--- config.mk ---
export PLATFORM = ihp-sg13g2
export DESIGN_NAME = uart_break_reset_req_flat
export DESIGN_NICKNAME = d
export VERILOG_FILES = /design/src/rtl/uart_break_reset_req_if.sv /design/src/rtl/uart_break_reset_req.sv /design/src/flat_wrapper.sv
export SDC_FILE = /design/constraint.sdc
export NUM_CORES = 1
export LEC_CHECK = 0
export BUFFER_PORTS_ARGS = -buffer_cell sg13g2_buf_2
export CORE_MARGIN = 22
export CORE_UTILIZATION = 32
export CTS_BUF_LIST = sg13g2_buf_2
export DETAILED_ROUTE_END_ITERATION = 16
export PLACE_DENSITY = 0.58
export SLEW_MARGIN = 10
export SYNTH_ARGS = -nofsm -noshare
export SYNTH_HDL_FRONTEND = slang
export SYNTH_SLANG_ARGS = --single-unit
--- constraint.sdc ---
create_clock -name clk -period 1.2 [get_ports clk]
set_input_delay 0.24 -clock clk [delete_from_list [all_inputs] [get_ports clk]]
set_output_delay 0.24 -clock clk [all_outputs]
set_load 0.005 [all_outputs]
--- src/rtl/uart_break_reset_req_if.sv ---
// UART break reset request bus: raw RX line and enable in, request pulse,
// timing flag and saturating request count out.
// Ports: rx_in, enable (to design); reset_req, break_active, req_count (from design).
interface uart_break_reset_req_if;
    logic       rx_in;
    logic       enable;
    logic       reset_req;
    logic       break_active;
    logic [3:0] req_count;

    modport master (
        output rx_in,
        output enable,
        input  reset_req,
        input  break_active,
        input  req_count
    );

    modport slave (
        input  rx_in,
        input  enable,
        output reset_req,
        output break_active,
        output req_count
    );
endinterface

--- src/rtl/uart_break_reset_req.sv ---
// UART break detector: a low RX line held for BREAK_BITS bit times issues a
// fixed-width reset request pulse; re-arms only after the line idles high.
// Ports: clk, rst_n (sync, active-low), bus (slave): rx_in, enable,
//        reset_req, break_active, req_count.
// Option: define UART_BREAK_GLITCH_FILTER_EN to ignore single-cycle highs
//         while timing a break.
module uart_break_reset_req #(
    parameter int unsigned CLKS_PER_BIT = 8,
    parameter int unsigned BREAK_BITS   = 20,
    parameter int unsigned PULSE_CYCLES = 4,
    parameter int unsigned CNT_W        = 16
) (
    input  logic                 clk,
    input  logic                 rst_n,
    uart_break_reset_req_if.slave bus
);

    localparam int unsigned T  = BREAK_BITS * CLKS_PER_BIT;
    localparam int unsigned PW = (PULSE_CYCLES > 1) ? $clog2(PULSE_CYCLES) : 1;

    generate
        if (64'(T) >= (64'd1 << CNT_W)) begin : g_cnt_too_small
            $error("CNT_W too narrow for BREAK_BITS*CLKS_PER_BIT");
        end
    endgenerate

    typedef enum logic [1:0] {
        S_IDLE,
        S_COUNT,
        S_ASSERT,
        S_WAIT
    } state_t;

    logic             r_sync1;
    logic             r_rx_s;
    state_t           r_state;
    logic [CNT_W-1:0] r_cnt;
    logic [PW-1:0]    r_pcnt;
    logic             r_reset_req;
    logic             r_break_active;
    logic [3:0]       r_req_count;

    state_t           w_state_nxt;
    logic [CNT_W-1:0] w_cnt_nxt;
    logic [PW-1:0]    w_pcnt_nxt;
    logic             w_req_inc;
    logic             w_reset_req_nxt;
    logic             w_break_active_nxt;
    logic [3:0]       w_req_count_nxt;

`ifdef UART_BREAK_GLITCH_FILTER_EN
    // Set after one high sample in COUNT; a second consecutive high aborts.
    logic r_hi;
    logic w_hi_nxt;
`endif

    // State register, synchronizer and registered outputs
    always_ff @(posedge clk) begin
        if (!rst_n) begin
            r_sync1        <= 1'b1;
            r_rx_s         <= 1'b1;
            r_state        <= S_IDLE;
            r_cnt          <= '0;
            r_pcnt         <= '0;
            r_reset_req    <= 1'b0;
            r_break_active <= 1'b0;
            r_req_count    <= 4'd0;
`ifdef UART_BREAK_GLITCH_FILTER_EN
            r_hi           <= 1'b0;
`endif
        end else begin
            r_sync1        <= bus.rx_in;
            r_rx_s         <= r_sync1;
            r_state        <= w_state_nxt;
            r_cnt          <= w_cnt_nxt;
            r_pcnt         <= w_pcnt_nxt;
            r_reset_req    <= w_reset_req_nxt;
            r_break_active <= w_break_active_nxt;
            r_req_count    <= w_req_count_nxt;
`ifdef UART_BREAK_GLITCH_FILTER_EN
            r_hi           <= w_hi_nxt;
`endif
        end
    end

    // Next-state logic
    always_comb begin
        w_state_nxt = r_state;
        w_cnt_nxt   = r_cnt;
        w_pcnt_nxt  = r_pcnt;
        w_req_inc   = 1'b0;
`ifdef UART_BREAK_GLITCH_FILTER_EN
        w_hi_nxt    = 1'b0;
`endif
        case (r_state)
            S_IDLE: begin
                if (bus.enable && !r_rx_s) begin
                    w_state_nxt = S_COUNT;
                    w_cnt_nxt   = CNT_W'(1);
                end else begin
                    w_cnt_nxt   = '0;
                end
            end
            S_COUNT: begin
                // Losing enable wins over reaching the threshold.
                if (!bus.enable) begin
                    w_state_nxt = S_IDLE;
                    w_cnt_nxt   = '0;
                end else if (!r_rx_s) begin
                    if (r_cnt == CNT_W'(T - 1)) begin
                        w_state_nxt = S_ASSERT;
                        w_cnt_nxt   = '0;
                        w_pcnt_nxt  = '0;
                        w_req_inc   = 1'b1;
                    end else begin
                        w_cnt_nxt   = r_cnt + CNT_W'(1);
                    end
                end else begin
`ifdef UART_BREAK_GLITCH_FILTER_EN
                    if (r_hi) begin
                        w_state_nxt = S_IDLE;
                        w_cnt_nxt   = '0;
                    end else begin
                        w_hi_nxt    = 1'b1;
                    end
`else
                    w_state_nxt = S_IDLE;
                    w_cnt_nxt   = '0;
`endif
                end
            end
            S_ASSERT: begin
                if (r_pcnt == PW'(PULSE_CYCLES - 1)) begin
                    w_state_nxt = S_WAIT;
                    w_pcnt_nxt  = '0;
                    w_cnt_nxt   = '0;
                end else begin
                    w_pcnt_nxt  = r_pcnt + PW'(1);
                end
            end
            S_WAIT: begin
                // Need a full bit time of idle line before re-arming.
                if (r_rx_s) begin
                    if (r_cnt == CNT_W'(CLKS_PER_BIT - 1)) begin
                        w_state_nxt = S_IDLE;
                        w_cnt_nxt   = '0;
                    end else begin
                        w_cnt_nxt   = r_cnt + CNT_W'(1);
                    end
                end else begin
                    w_cnt_nxt = '0;
                end
            end
            default: begin
                w_state_nxt = S_IDLE;
                w_cnt_nxt   = '0;
                w_pcnt_nxt  = '0;
            end
        endcase
    end

    // Output logic, registered from the next state so outputs are glitch-free
    always_comb begin
        w_reset_req_nxt    = (w_state_nxt == S_ASSERT);
        w_break_active_nxt = (w_state_nxt == S_COUNT);
        w_req_count_nxt    = r_req_count;
        if (w_req_inc && (r_req_count != 4'hF)) begin
            w_req_count_nxt = r_req_count + 4'd1;
        end
    end

    assign bus.reset_req    = r_reset_req;
    assign bus.break_active = r_break_active;
    assign bus.req_count    = r_req_count;

endmodule

--- src/flat_wrapper.sv ---
// flat-port wrapper written by rule: the top's interface ports become plain ports
module uart_break_reset_req_flat 
#(
    parameter int unsigned CLKS_PER_BIT = 8,
    parameter int unsigned BREAK_BITS   = 20,
    parameter int unsigned PULSE_CYCLES = 4,
    parameter int unsigned CNT_W        = 16
)
  (clk, rst_n, bus_rx_in, bus_enable, bus_reset_req, bus_break_active, bus_req_count);
  uart_break_reset_req_if bus_i ();
  input  logic clk;
  input  logic rst_n;
  input wire logic [$bits(bus_i.rx_in)-1:0] bus_rx_in;
  input wire logic [$bits(bus_i.enable)-1:0] bus_enable;
  output wire logic [$bits(bus_i.reset_req)-1:0] bus_reset_req;
  output wire logic [$bits(bus_i.break_active)-1:0] bus_break_active;
  output wire logic [$bits(bus_i.req_count)-1:0] bus_req_count;
  assign bus_i.rx_in = bus_rx_in;
  assign bus_i.enable = bus_enable;
  assign bus_reset_req = bus_i.reset_req;
  assign bus_break_active = bus_i.break_active;
  assign bus_req_count = bus_i.req_count;
  uart_break_reset_req #(.CLKS_PER_BIT(CLKS_PER_BIT), .BREAK_BITS(BREAK_BITS), .PULSE_CYCLES(PULSE_CYCLES), .CNT_W(CNT_W)) u_core (.clk(clk), .rst_n(rst_n), .bus(bus_i));
endmodule
Yosys cells after proc, flatten, opt, wreduce, memory -nomap -nowiden:

Cells that the tools add are included.

* output and inout port bits: 6
* bits of input ports: 4
* register bits after elaboration: 28

* equality and inequality tests: 13
* $add $sub $neg: 3
* multiplexer cells: 25
* reduce and logical (&&, ||, !) cells: 6

Operators by type and width (count)
* $mux 16: 6
* $pmux 16 s4: 1
* $mux 2: 11
* $add 16x1->16 const B: 1
* $eq 16x3->1 const B: 1
* $eq 16x8->1 const B: 1
* $eq 2x2->1 const B: 4
* $pmux 2 s4: 1
* $mux 1: 5
* $add 4x1->4 const B: 1
* $eq 2x1->1 const B: 2
* $ne 2x1->1 const B: 2
* $ne 2x2->1 const B: 2
* $ne 4x4->1 const B: 1
* $pmux 2 s2: 1
* $reduce_and 4->1: 1
* $add 2x1->2 const B: 1
* $logic_and 1x1->1: 2
* $logic_not 2->1: 1
* $reduce_bool 2->1: 1
* $logic_not 1->1: 1

Logic depth before layout (Yosys ltp):

* word-level depth: 6
* mapped depth: 6

Least setup slack after synthesis:

No wires, ideal clock.

* kind: register -> register
* start: reg u_core.r_cnt[11]
* end: reg u_core.r_reset_req, in the netlist u_core.bus.reset_req
* data arrival time: 1089 ps
* required time: 1081 ps
* buffers on the path: 1
* period minus slack after synthesis: 1207 ps
* slack: -7 ps
* cell stages (with the launch flop): 7
* path through: dfrbpq_1 -> or4_2 -> nor4_1 -> and3_1 -> buf_4 -> or2_2 -> and3_1

* cells in the longest elaborated chain, start to end: 6
* elaborated cells on any way between the ends: 9
* classes of those cells: eq/ne: 3; mux: 6

RTL lines
* start, declared: RTL line uart_break_reset_req.sv:37 `logic [CNT_W-1:0] r_cnt;`
* start signal, assigned: RTL line uart_break_reset_req.sv:75 `r_cnt <= w_cnt_nxt;`
* $eq 16x8->1: RTL line uart_break_reset_req.sv:110 `if (r_cnt == CNT_W'(T - 1)) begin`
* $mux 2: RTL line uart_break_reset_req.sv:110
* $mux 2: RTL line uart_break_reset_req.sv:109 `end else if (!r_rx_s) begin`
* $mux 2: RTL line uart_break_reset_req.sv:106 `if (!bus.enable) begin`
* $pmux 2 s4 *: RTL line uart_break_reset_req.sv:95 `case (r_state)`
* $eq 2x2->1 *: RTL line uart_break_reset_req.sv:164 `w_reset_req_nxt = (w_state_nxt == S_ASSERT);`
* end signal, assigned: RTL line uart_break_reset_req.sv:77 `r_reset_req <= w_reset_req_nxt;`
* end, declared: RTL line uart_break_reset_req.sv:39 `logic r_reset_req;`

Mark *: on every way between the ends. The rest lies on a longest branch, timed or not.
A chain may end at the register's enable or synchronous reset.

Worst setup path after layout:

* start: reg u_core.r_cnt[10]
* end: reg u_core.r_reset_req, in the netlist u_core.bus.reset_req

The elaborated chain is that of the path after synthesis.

==> impl_metrics.ini <==
[run_status]
status = finished with violations
violations = negative setup slack

[placement]
dp_hpwl_mm = 3.079
dp_cells = 217
pre_cts_ws_ns = -0.06440
port_buffers = 9
gp_congestion = 0.4661
placed_area_mm2 = 0.003066

[pwr]
p_leak_nw = 291.2
p_int_mw = 1.339
powerDensity_mw_per_mm2 = 479.6
max-vdd-ir-drop_mv = 6.499
combPwrFrac_pct = 1.9
pwr-share-clk_pct = 17.1
p_seq_share_pct = 81.0
p_switching_uw = 202.8
switching_share_pct = 13.16

[clocking]
cts_buffer_depth = 2
numCtsBuffers = 5
clock_latency_ns = 0.20
cts_sinks = 28
root_buffer = buf_2
hold_buffers = 0
cts_tree = done
ctsHtreeMaxLevel = 2
cts.clk_slew.worst_paths_ns = 0.08

[sta]
fanout_violations = 0
hold_slack_ns = 0.1841
clock.fmax_ghz = 0.8204
slew_violations = 0
relSlewSlack_pct = 91.78
setup_viol = 4
worst_pin_slew_ns = 0.2060
layout_min_cycle_time_ns = 1.219
clock_skew_ns = 0.002154
hold_viol = 0
finalCritPeriodShare_pct = 101.6
rsz0062_at_grt = yes
setup_ws_ns = -0.01888
tns_ns = -0.03642

[global_routing]
grt_start_max_net_pins = 9
grt_usage_pct = 3.366
grt_pass1_vias = 1224
grt_pass1_wl_mm = 6.760
overflow = 0
antenna_found_initial = 0

[floorplanning]
io_pins = 10
die-height_um = 134.3
die_area_mm2 = 0.01803
rows = 23
die_w_um = 134.3
tapCellCount = 0
initial_core_util_pct = 33.41
core_area_mm2 = 0.007804

[drt]
dr.first_iter.drc_count = 65
dr.pass1.iters = 4
drc_errors = 0
ant_nets = 0
routed_via_density = 5.250
vias = 1197
drt_wl_total_mm = 4.075
avgRoutedWirePerCell_um = 17.87

[critical_path]
timing.rr.start = u_core.r_cnt[10]
crit_fanout = 3
critPathKind = reg2reg
worst-r2r-cell-count = 6
timing.rr.end = u_core.bus.reset_req
crit_arrival_ns = 1.31
ff2ff_setup_slack_ns = -0.02
critPathRequiredTime_ns = 1.29
crit_end = u_core.bus.reset_req
crit_chain = or4_2 -> nor4_2 -> buf_1 -> nand2_2 -> a221oi_1 -> and3_1
start_kind = flip-flop
cp-startpoint = u_core.r_cnt[10]
max_stage_delay_ns = 0.26
cp_slowest_cell = or4_2
cp-end-kind = flip-flop

[synth]
yosysTopAreaCell = dfrbpq_1
ys_warn_count = 1
synth_top_area_share_pct = 52.61
synth_common_cells = 28 x dfrbpq_1, 20 x nor2_1, 18 x nand2_1
synth_seq_cells = 28
synth-seq-area-share_pct = 52.61
synth_cell_types = 28
yosys-top-cells-area = dfrbpq_1 53%, xor2_1 6.1%, nor2_1 5.6%
netlist_instances = 157
syn_area_per_cell_um2 = 16.61
ys.flop_type = dfrbpq_1
yosysMostFrequentCell = dfrbpq_1
syn_area_mm2 = 0.002607

[worst_hold_path]
hp-class = in2reg

[layout]
num_antenna_cells = 0
fin_area_mm2 = 0.003215
stdcell_count = 228
syn_to_final_growth_pct = 23.31
drive_gt1_share_pct = 14.47
fillCellCount = 514
fin_nets = 234

[job]
maxCapViolCount = 0
## state kept, by name (all words and copies together), names as in the netlist
name	flops
u_core.r_sync1	1
u_core.r_state	2
u_core.r_pcnt	2
u_core.bus.break_active	1
u_core.bus.reset_req	1
u_core.r_cnt	16
u_core.r_rx_s	1
u_core.bus.req_count	4
## through the flow
| step | util (%) | total power [mW] |
|---|---|---|
| final | 41.20 | 1.542 |
| after global routing | 41.20 | 1.584 |
| after CTS | 40.29 | 1.557 |
| after detailed placement | 39.29 | 1.304 |
| after global placement | 39.29 | 1.304 |
| after floorplan | - | 1.295 |
## routing by layer
| metal | track usage (%) | vias to the layer above | wire length (µm) |
|---|---|---|---|
| Metal5 | 0 | - | 0 |
| Metal4 | 0 | 0 | 21 |
| Metal1 | - | 679 | - |
| Metal2 | 7.397 | 510 | 2048 |
| Metal3 | 6.185 | 8 | 2006 |
## power groups by stage
stage	Combinational, mW	Clock, mW	Sequential [mW]
2_1_floorplan	0.0192	0	1.28
3_3_place_gp	0.0276	0	1.28
3_5_place_dp	0.0276	0	1.28
4_1_cts	0.0283	0.282	1.25
5_1_grt	0.0344	0.305	1.24
6_report	0.0289	0.264	1.25
## timing repair
item,in CTS,in global routing
pin swaps,5,9
gates resized for setup,2,11
setup buffers,3,3
endpoints found under the setup margin,9,19
## kinds of logic (layout without fill, tap and decap cells)
| group | after synthesis | count (layout) | synth area share, % |
|---|---|---|---|
| other cells | 1 | 28 | 0.2784 |
| compound gates | 22 | 22 | 8.281 |
| flops | 28 | 28 | 52.61 |
| simple gates | 85 | 85 | 29.30 |
| mux | 1 | 1 | 0.6959 |
| xor+xnor | 12 | 12 | 6.681 |
| buf+inv | 8 | 52 | 2.157 |
## critical path, delay by kind of cell, from the launching register on
kind            cells  cell delay, ns
simple gates        4            0.60
compound gates      1            0.17
flops               1            0.20
buf+inv             1            0.12
## how the worst min path moves through the flow
| stage | startpoint | end | slack (ns) | cells after the start |
|---|---|---|---|---|
| after floorplan | u_core.r_sync1 | u_core.r_rx_s | 0.25 | 1 |
| after global placement | u_core.r_sync1 | u_core.r_rx_s | 0.26 | 1 |
| after detailed placement | u_core.r_sync1 | u_core.r_rx_s | 0.26 | 1 |
| after CTS | bus_rx_in | u_core.r_sync1 | 0.17 | 2 |
| after global routing | bus_rx_in | u_core.r_sync1 | 0.16 | 2 |
| final | bus_rx_in | u_core.r_sync1 | 0.18 | 2 |
## layout make-up
type | count | area (µm²) | share of cell area, %
sequential | 28 | 1374 | 42.72
clock buffer | 5 | 45.36 | 1.411
tie | 28 | 203.2 | 6.321
multi-input combinational | 120 | 1232 | 38.32
inverter | 5 | 27.22 | 0.8465
timing repair buffer | 42 | 333.9 | 10.38
## cells in the final DEF, fill, tap and decap left out, types with 5 or more instances in the layout
cell type and instances:
dfrbpq_1 27, tiehi 28, a21oi_1 9, nor2_1 19, nand3_1 12, buf_2 17, inv_1 5, o21ai_1 7
nand2_1 17, xor2_1 11, buf_1 29
No activity file was read; power rests on OpenSTA's default activity.
